`src/rtl/branch_target_buffer.sv`:
```
// Fully-associative branch target buffer with true-LRU replacement, flush and hit/mispredict statistics.
// Latency: lookup is combinational on the state as of the last edge; updates take effect at the next edge.
// Backpressure: none; an update is accepted on every cycle that upd_valid is high.
//
// Ports:
//   clock, reset          rising-edge clock, synchronous active-high reset
//   if_pc                 fetch PC to look up
//   predict_hit/taken     lookup result; taken needs a hit and the counter MSB set
//   predict_target        stored target when predict_taken, else 0
//   upd_valid/pc/taken/   resolved-branch update from EX
//   upd_target/mispredict
//   flush                 invalidate every entry (ranks, counters and statistics are kept)
//   hit_count             saturating count of updates that hit an entry
//   mispredict_count      saturating count of updates flagged as mispredicted
module branch_target_buffer #(
    parameter int ENTRIES = 8,
    parameter int ADDR_W  = 32,
    parameter int CNT_W   = 2,
    parameter int STAT_W  = 16
) (
    input  logic              clock,
    input  logic              reset,
    input  logic [ADDR_W-1:0] if_pc,
    output logic              predict_hit,
    output logic              predict_taken,
    output logic [ADDR_W-1:0] predict_target,
    input  logic              upd_valid,
    input  logic [ADDR_W-1:0] upd_pc,
    input  logic              upd_taken,
    input  logic [ADDR_W-1:0] upd_target,
    input  logic              upd_mispredict,
    input  logic              flush,
    output logic [STAT_W-1:0] hit_count,
    output logic [STAT_W-1:0] mispredict_count
);

    localparam int RANK_W = $clog2(ENTRIES);

    localparam logic [CNT_W-1:0]  CNT_MAX   = {CNT_W{1'b1}};
    localparam logic [CNT_W-1:0]  CNT_WEAK  = CNT_W'(1 << (CNT_W - 1));
    localparam logic [RANK_W-1:0] RANK_LAST = RANK_W'(ENTRIES - 1);
    localparam logic [STAT_W-1:0] STAT_MAX  = {STAT_W{1'b1}};

    // Entry storage
    logic [ENTRIES-1:0] r_valid;
    logic [ADDR_W-1:0]  r_tag    [ENTRIES];
    logic [ADDR_W-1:0]  r_target [ENTRIES];
    logic [CNT_W-1:0]   r_cnt    [ENTRIES];
    logic [RANK_W-1:0]  r_rank   [ENTRIES];

    logic [STAT_W-1:0]  r_hit_count;
    logic [STAT_W-1:0]  r_mp_count;

    // Fetch-side lookup
    logic               w_lk_hit;
    logic [RANK_W-1:0]  w_lk_idx;
    logic               w_lk_taken;

    // Update-side lookup and replacement
    logic               w_up_hit;
    logic [RANK_W-1:0]  w_up_idx;
    logic               w_any_free;
    logic [RANK_W-1:0]  w_free_idx;
    logic [RANK_W-1:0]  w_lru_idx;
    logic [RANK_W-1:0]  w_victim_idx;
    logic               w_touch_en;
    logic [RANK_W-1:0]  w_touch_idx;
    logic [RANK_W-1:0]  w_touch_rank;
    logic [CNT_W-1:0]   w_cnt_cur;
    logic [CNT_W-1:0]   w_cnt_next;

    // Scanning from the top down lets the lowest matching index win without
    // reading the partial result back inside the loop.
    always_comb begin
        w_lk_hit = 1'b0;
        w_lk_idx = '0;
        for (int i = ENTRIES - 1; i >= 0; i--) begin
            if (r_valid[i] && (r_tag[i] == if_pc)) begin
                w_lk_hit = 1'b1;
                w_lk_idx = RANK_W'(i);
            end
        end
    end

    assign w_lk_taken     = w_lk_hit && r_cnt[w_lk_idx][CNT_W-1];
    assign predict_hit    = w_lk_hit;
    assign predict_taken  = w_lk_taken;
    assign predict_target = w_lk_taken ? r_target[w_lk_idx] : '0;

    always_comb begin
        w_up_hit   = 1'b0;
        w_up_idx   = '0;
        w_any_free = 1'b0;
        w_free_idx = '0;
        w_lru_idx  = '0;
        for (int i = ENTRIES - 1; i >= 0; i--) begin
            if (r_valid[i] && (r_tag[i] == upd_pc)) begin
                w_up_hit = 1'b1;
                w_up_idx = RANK_W'(i);
            end
            if (!r_valid[i]) begin
                w_any_free = 1'b1;
                w_free_idx = RANK_W'(i);
            end
            // Ranks are a permutation, so exactly one entry holds the last rank.
            if (r_rank[i] == RANK_LAST) begin
                w_lru_idx = RANK_W'(i);
            end
        end
    end

    assign w_victim_idx = w_any_free ? w_free_idx : w_lru_idx;

    // Only a hit or a taken miss (allocation) touches the LRU order.
    assign w_touch_en   = upd_valid && (w_up_hit || upd_taken);
    assign w_touch_idx  = w_up_hit ? w_up_idx : w_victim_idx;
    assign w_touch_rank = r_rank[w_touch_idx];

    // Saturation is checked before stepping so the counter never wraps.
    assign w_cnt_cur = r_cnt[w_up_idx];
    always_comb begin
        w_cnt_next = w_cnt_cur;
        if (upd_taken) begin
            if (w_cnt_cur != CNT_MAX) begin
                w_cnt_next = w_cnt_cur + 1'b1;
            end
        end else begin
            if (w_cnt_cur != '0) begin
                w_cnt_next = w_cnt_cur - 1'b1;
            end
        end
    end

    always_ff @(posedge clock) begin
        if (reset) begin
            r_valid     <= '0;
            r_hit_count <= '0;
            r_mp_count  <= '0;
            for (int i = 0; i < ENTRIES; i++) begin
                r_tag[i]    <= '0;
                r_target[i] <= '0;
                r_cnt[i]    <= '0;
                r_rank[i]   <= RANK_W'(i);
            end
        end else if (flush) begin
            // A same-cycle update, including its statistics, is dropped.
            r_valid <= '0;
        end else if (upd_valid) begin
            if (w_up_hit) begin
                r_cnt[w_up_idx] <= w_cnt_next;
                if (upd_taken) begin
                    r_target[w_up_idx] <= upd_target;
                end
                if (r_hit_count != STAT_MAX) begin
                    r_hit_count <= r_hit_count + 1'b1;
                end
            end else if (upd_taken) begin
                r_valid[w_victim_idx]  <= 1'b1;
                r_tag[w_victim_idx]    <= upd_pc;
                r_target[w_victim_idx] <= upd_target;
                r_cnt[w_victim_idx]    <= CNT_WEAK;
            end

            if (w_touch_en) begin
                for (int i = 0; i < ENTRIES; i++) begin
                    if (RANK_W'(i) == w_touch_idx) begin
                        r_rank[i] <= '0;
                    end else if (r_rank[i] < w_touch_rank) begin
                        r_rank[i] <= r_rank[i] + 1'b1;
                    end
                end
            end

            if (upd_mispredict && (r_mp_count != STAT_MAX)) begin
                r_mp_count <= r_mp_count + 1'b1;
            end
        end
    end

    assign hit_count        = r_hit_count;
    assign mispredict_count = r_mp_count;

endmodule

```
`config.mk`:
```
export PLATFORM = ihp-sg13g2
export DESIGN_NAME = branch_target_buffer
export DESIGN_NICKNAME = d
export VERILOG_FILES = /design/src/rtl/branch_target_buffer.sv
export SDC_FILE = /design/constraint.sdc
export NUM_CORES = 2
export LEC_CHECK = 0
export ABC_AREA = 1
export BUFFER_PORTS_ARGS = -buffer_cell sg13g2_buf_2
export CAP_MARGIN = 20
export CORE_MARGIN = 18
export CORE_UTILIZATION = 50
export DETAILED_ROUTE_END_ITERATION = 16
export PLACE_DENSITY = 0.76
export RECOVER_POWER = 100
export SLEW_MARGIN = 30
export SYNTH_ARGS = -nofsm -noshare
export SYNTH_HDL_FRONTEND = slang
export SYNTH_SLANG_ARGS = --single-unit
```
`constraint.sdc`:
```
create_clock -name clock -period 5.3 [get_ports clock]
set_input_delay 1.06 -clock clock [delete_from_list [all_inputs] [get_ports clock]]
set_output_delay 1.06 -clock clock [all_outputs]
set_load 0.02 [all_outputs]
```
# Word-level counts from Yosys, hierarchy flattened
# Memories as Yosys holds them, arrays and structs flattened.
# Index checks and enable logic that the tools add are counted.
dict set report word_totals {
  n_memories 4
  ram_bits 552
  romBits 0
  word_cells 331
  latch_bits 0
  reg_bits 40
  output_inout_bits 66
}
dict set report classes {
  n_mul 0
  n_addsub 12
  eq_ne 34
  bitwise 19
  order_cmp 10
  div 0
  reduce_logical 32
  muxes 217
  shifts 0
}
# name words word_bits read_ports rd_clocked_by_memory_dff wr line_no
set mem_list {}
lappend mem_list {r_tag 8 32 8 0 8 46} ;# logic [ADDR_W-1:0] r_tag [ENTRIES];
lappend mem_list {r_target 8 32 1 0 8 47} ;# logic [ADDR_W-1:0] r_target [ENTRIES];
lappend mem_list {r_rank 8 3 9 0 8 49} ;# logic [RANK_W-1:0] r_rank [ENTRIES];
lappend mem_list {r_cnt 8 2 2 0 8 48} ;# logic [CNT_W-1:0] r_cnt [ENTRIES];
# operator n
set ops {}
lappend ops {{32-bit == test} 16}
lappend ops {{3-bit two-way mux} 55}
lappend ops {{1-bit two-way mux} 152}
lappend ops {{32-bit two-way mux} 4}
lappend ops {{32-bit OR reduction} 3}
lappend ops {{16-bit by 1-bit adder with 16-bit output (second input constant)} 2}
lappend ops {{16-bit != test (second input constant)} 2}
lappend ops {{3-bit by 1-bit adder with 3-bit output (second input constant)} 8}
lappend ops {{3-bit == test (second input constant)} 8}
lappend ops {{3-bit < comparator} 8}
lappend ops {{1-bit logical AND} 20}
lappend ops {{1-bit bitwise OR} 16}
lappend ops {{3-bit == test (first input constant)} 4}
lappend ops {{2-bit two-way mux} 5}
lappend ops {{8-bit bitwise OR} 1}
lappend ops {{2-bit by 3-bit == test with 1-bit output (first input constant)} 2}
lappend ops {{3-bit AND reduction} 2}
lappend ops {{2-bit OR reduction} 3}
lappend ops {{3-bit by 4-bit < comparator with 1-bit output (second input constant)} 1}
lappend ops {{4-bit AND reduction} 1}
lappend ops {{1-bit demux with 3-bit select} 1}
lappend ops {{1-bit by 3-bit == test with 1-bit output (first input constant)} 1}
lappend ops {{3-bit by 1-bit greater-or-equal comparator with 1-bit output (second input constant)} 1}
lappend ops {{3-bit zero test} 1}
lappend ops {{6 further kinds} 7}

# Logic depth before layout (Yosys ltp)
# An unclocked memory read counts as a cell.
dict set report depth {
  depth_word 21
  ltp_mapped 33
  mapped_depth_nobuf 28
}

# Worst setup path before layout
# No wires, ideal clock.
dict set report synth_timing {
  path_kind {input port to output port}
  from {in if_pc[17]}
  to {out predict_target[10]}
  arrival_time_ns 2.818
  stages 21
  required_ns 4.240
  n_path_buf 5
  path_slack_ns 1.422
  path_cell_list {buf_4 inv_1 nand2_1 nand4_1 nor4_1 nand4_1 nor4_1 nand4_1 and2_1 nor2b_1 nand2b_1 buf_4 inv_1 buf_2 a21oi_1 o21ai_1 nand3_1 nand3_1 buf_2 buf_4 nor2_1}
}
dict set report synth_between {
  elab_chain_len 13
  word_cells_on_any_way 36
  classes_between {8 x eq/ne; 17 x mux; 9 x reduce/logical; 2 x memory}
}
# item line_no
set synth_rtl {}
lappend synth_rtl {{start: declaration} 23} ;# input logic [ADDR_W-1:0] if_pc,
lappend synth_rtl {{32-bit == test} 78} ;# if (r_valid[i] && (r_tag[i] == if_pc)) begin
lappend synth_rtl {{1-bit logical AND} 78}
lappend synth_rtl {{3-bit two-way mux (8 in series)} 78}
lappend synth_rtl {{memory read 8 x 2 bit} n/a}
lappend synth_rtl {{1-bit logical AND} 85} ;# assign w_lk_taken = w_lk_hit && r_cnt[w_lk_idx][CNT_W-1];
lappend synth_rtl {{32-bit two-way mux (*)} 88} ;# assign predict_target = w_lk_taken ? r_target[w_lk_idx] : '0;
lappend synth_rtl {{end: declaration} 26} ;# output logic [ADDR_W-1:0] predict_target,
# Mark *: on every way between the ends. The rest lies on a longest branch, timed or not.

# Worst setup path in the final report
dict set report layout_timing {
  from {in if_pc[8]}
  to {out predict_target[7]}
}
# Same word-level chain as after synthesis.

==> results by group <==
Pwr
  • Leakage: 4300 nW
  • Pwr/cell area: 140 nW/um^2
  • Worst VDD drop: 3380 uV
  • Total power: 10.8 mW

Place
  • DP Worst Slack: 342 ps
  • HPWL Detailed: 156,000 um
  • DP Area: 73,300 um^2
  • IO Port Bufs: 167
  • GPL Wtd Cong: 0.718

STA
  • Setup Viol. Count Final: 0
  • Worst slew pin tran: 719 ps
  • Tmin final: 5120 ps
  • Crit share post-route: 96.6%
  • Clk_skew: 42.9 ps
  • Worst rel slew slack: 71.3%
  • Final max-slew violation count: 0
  • Max-fanout violation count: 1
  • Max Clock Freq: 0.195 GHz
  • Final worst slack: 179 ps
  • RSZ-0062 raised after global routing: false
  • Final Hold Vio Count: 0
  • Setup tns final: 0 ps

Worst setup path
  • Crit-path max FO: 8
  • CP Launch Point: if_pc[8]
  • Worst setup SP type: input pin
  • Crit path DAT: 4060 ps
  • RR Startpoint: r_valid[6]$_SDFFE_PP0P_
  • CP Class: in2out
  • Crit. End Element: output pin
  • Req. time, crit path: 4240 ps

Synthesis
  • Synth top area cells: dfrbpq_1, nand2_1, o21ai_1
  • Synth cell types: 39
  • FF+latch count, synth: 592
  • Mean post-synth cell area: 13.3 um^2
  • Seq/Total Area, Yosys: 40.7%
  • Synth Instances: 5,336
  • Top-area cell type share of the netlist area: 40.7%
  • Yosys warning count: 1
  • Leading area contributor after synthesis: dfrbpq_1
  • Mapped Area: 71,200 um^2

Run
  • Maxcap violations: 0

Global routing
  • Initial antenna violation count: 0
  • Vias in the first global route: 36,673
  • First-pass GRT wire length: 290,000 um
  • GRT Residual Overflow: 0
  • Largest net degree at the start of global routing: 17
  • GRT Resource Usage Total: 15.0%

Clock tree
  • Clock-pin slew on the worst setup and hold paths: 20 ps
  • Clock Tree Root: buf_16
  • Max Buffers Root-to-Sink: 3
  • Worst skew pair latency: 370 ps
  • Num CTS Buffers: 91
  • CTS tree: done
  • Htree depth: 4
  • Hold buffer count at cts: 0
  • CTS-repair resized insts: 0
  • Post-CTS setup repair buffer count: 0
  • Clock sink count: 592

Layout
  • Synth-to-Final Area Change: 8.77%
  • Fillers: 8,166
  • Final net count: 6,177
  • Commonest non-fill, non-tap cell in the layout: nand2_1
  • Commonest non-fill, non-tap cells in the layout: nand2_1, o21ai_1, dfrbpq_1, tiehi, nor2_1
  • FF+latch area: 29,000 um^2
  • Share of layout cells above drive strength 1: 6.66%
  • Post-layout instance area: 77,400 um^2
  • # diodes: 0
  • Footprint of the multi-input gates: 32,300 um^2
  • Final Util: 54.9%

Floorplanning
  • Die width: 413 um
  • Core ar.: 141,000 um^2
  • Starting Density: 50.5%
  • I/O Pins: 168
  • DIE AREA: 171,000 um^2
  • Well Taps: 0
  • Die H: 413 um
  • Core Rows: 99

Outcome
  • Status: finished with violations
  • Failing checks: fanout limit

Route
  • Metal4 routed WL: 26,200 um
  • Initial DRC count: 4,156
  • Routed vias: 39,332
  • Metal3 routed WL: 90,300 um
  • Via/cell ratio: 6.47
  • DRT Pass-1 Iters: 5
  • DRT Metal2 WL: 79,500 um
  • DR top layer: Metal5
  • WL per Instance: 33.3 um
  • DRC viols: 0
  • Post-Route WL: 203,000 um
  • Routed Antenna Nets: 0

Min path
  • Hold Path Class: reg2reg
  • Worst min-delay path startpoint: r_target[6][28]$_SDFFCE_PN0P_
-- kinds of logic after synthesis --
kind of cell	synth area share [%]
buffers and inverters	13.7
and+or+nand+nor	30.7
xor gates and xnor gates	2.69
AOI/OAI and AO/OA	12.1
other	0.0102
DFF	40.7
-- stage by stage --
| step | cells | hold slack [ps] |
|---|---|---|
| after detailed placement | 5982 | 280 |
| after CTS | 6079 | 288 |
| after global placement | 5981 | 275 |
| after floorplan | 5927 | 265 |
| final | 6079 | 286 |
| after global routing | 6079 | 297 |
-- layout make-up --
class,instances,share of cell area [%]
Tie cell,592,5.55
Multi-Input combinational cell,3760,41.8
Timing Repair Buffer,539,5.44
Sequential cell,592,37.4
Clock buffer,97,5.68
Inverter,499,4.13
-- registers in the layout, summed over array words and instances, names as in the netlist --
register / cells
r_tag: 256
r_target: 256
r_rank: 24
hit_count: 16
mispredict_count: 16
r_cnt: 16
r_valid: 8
-- cell usage after synthesis --
master,count
inv_8,22
or2_1,5
a22oi_1,68
a21o_1,2
inv_2,20
a21oi_1,142
a221oi_1,10
nand3b_1,8
dfrbpq_1,592
nand2_2,77
nand2_1,1342
nand2b_1,122
nand3_1,153
nor4_1,56
nor2b_1,51
buf_4,47
inv_4,7
and2_1,50
nand2b_2,3
buf_16,36
and3_1,3
inv_16,5
xor2_1,35
o21ai_1,692
and4_1,1
xnor2_1,97
nor3_2,10
buf_2,213
nor4_2,1
nand4_1,143
nor2_2,43
inv_1,445
tiehi,1
a21oi_2,12
nor2_1,533
buf_8,58
nor3_1,96
buf_1,130
nor2b_2,5
-- where the power goes --
group / switching [mW] / internal [mW]
Sequential: 0.0171 / 6.07
Clock: 1.42 / 2.66
Combinational: 0.493 / 0.149
-- worst paths after layout --
path                                                      end  slack, ps  cells after the start
worst min register to register  r_target[6][28]$_SDFFCE_PN0P_        290                      2
worst max-delay path                        predict_target[7]        180                     24
worst min-delay path            r_target[6][28]$_SDFFCE_PN0P_        290                      2
worst max register to register     r_rank[7][1]$_SDFFCE_PP1P_       1910                     29
-- layer usage --
| layer | GRT usage [%] | up-vias |
|---|---|---|
| Metal1 | - | 18331 |
| Metal2 | 32.0 | 17417 |
| Metal3 | 25.0 | 3035 |
| Metal4 | 2.87 | 549 |
| Metal5 | 0.848 | - |
-- critical path: stages --
cell     delay [ps]
buf_2           140
buf_1           260
nor2_1          110
nor4_1          150
nand4_1         130
nor4_1          210
nand3_1         220
nand2_1         110
nand2_1          70
nand2_1          50
nand2_1          70
nand2_1          40
nand2_1          60
nand2_1         190
buf_2           210
buf_2           160
buf_1           180
buf_1           120
nor2_1           40
o21ai_1         120
nand2_1          70
and2_1           90
nor2_1           60
buf_1           130
Power figures use the tool's default switching activity.
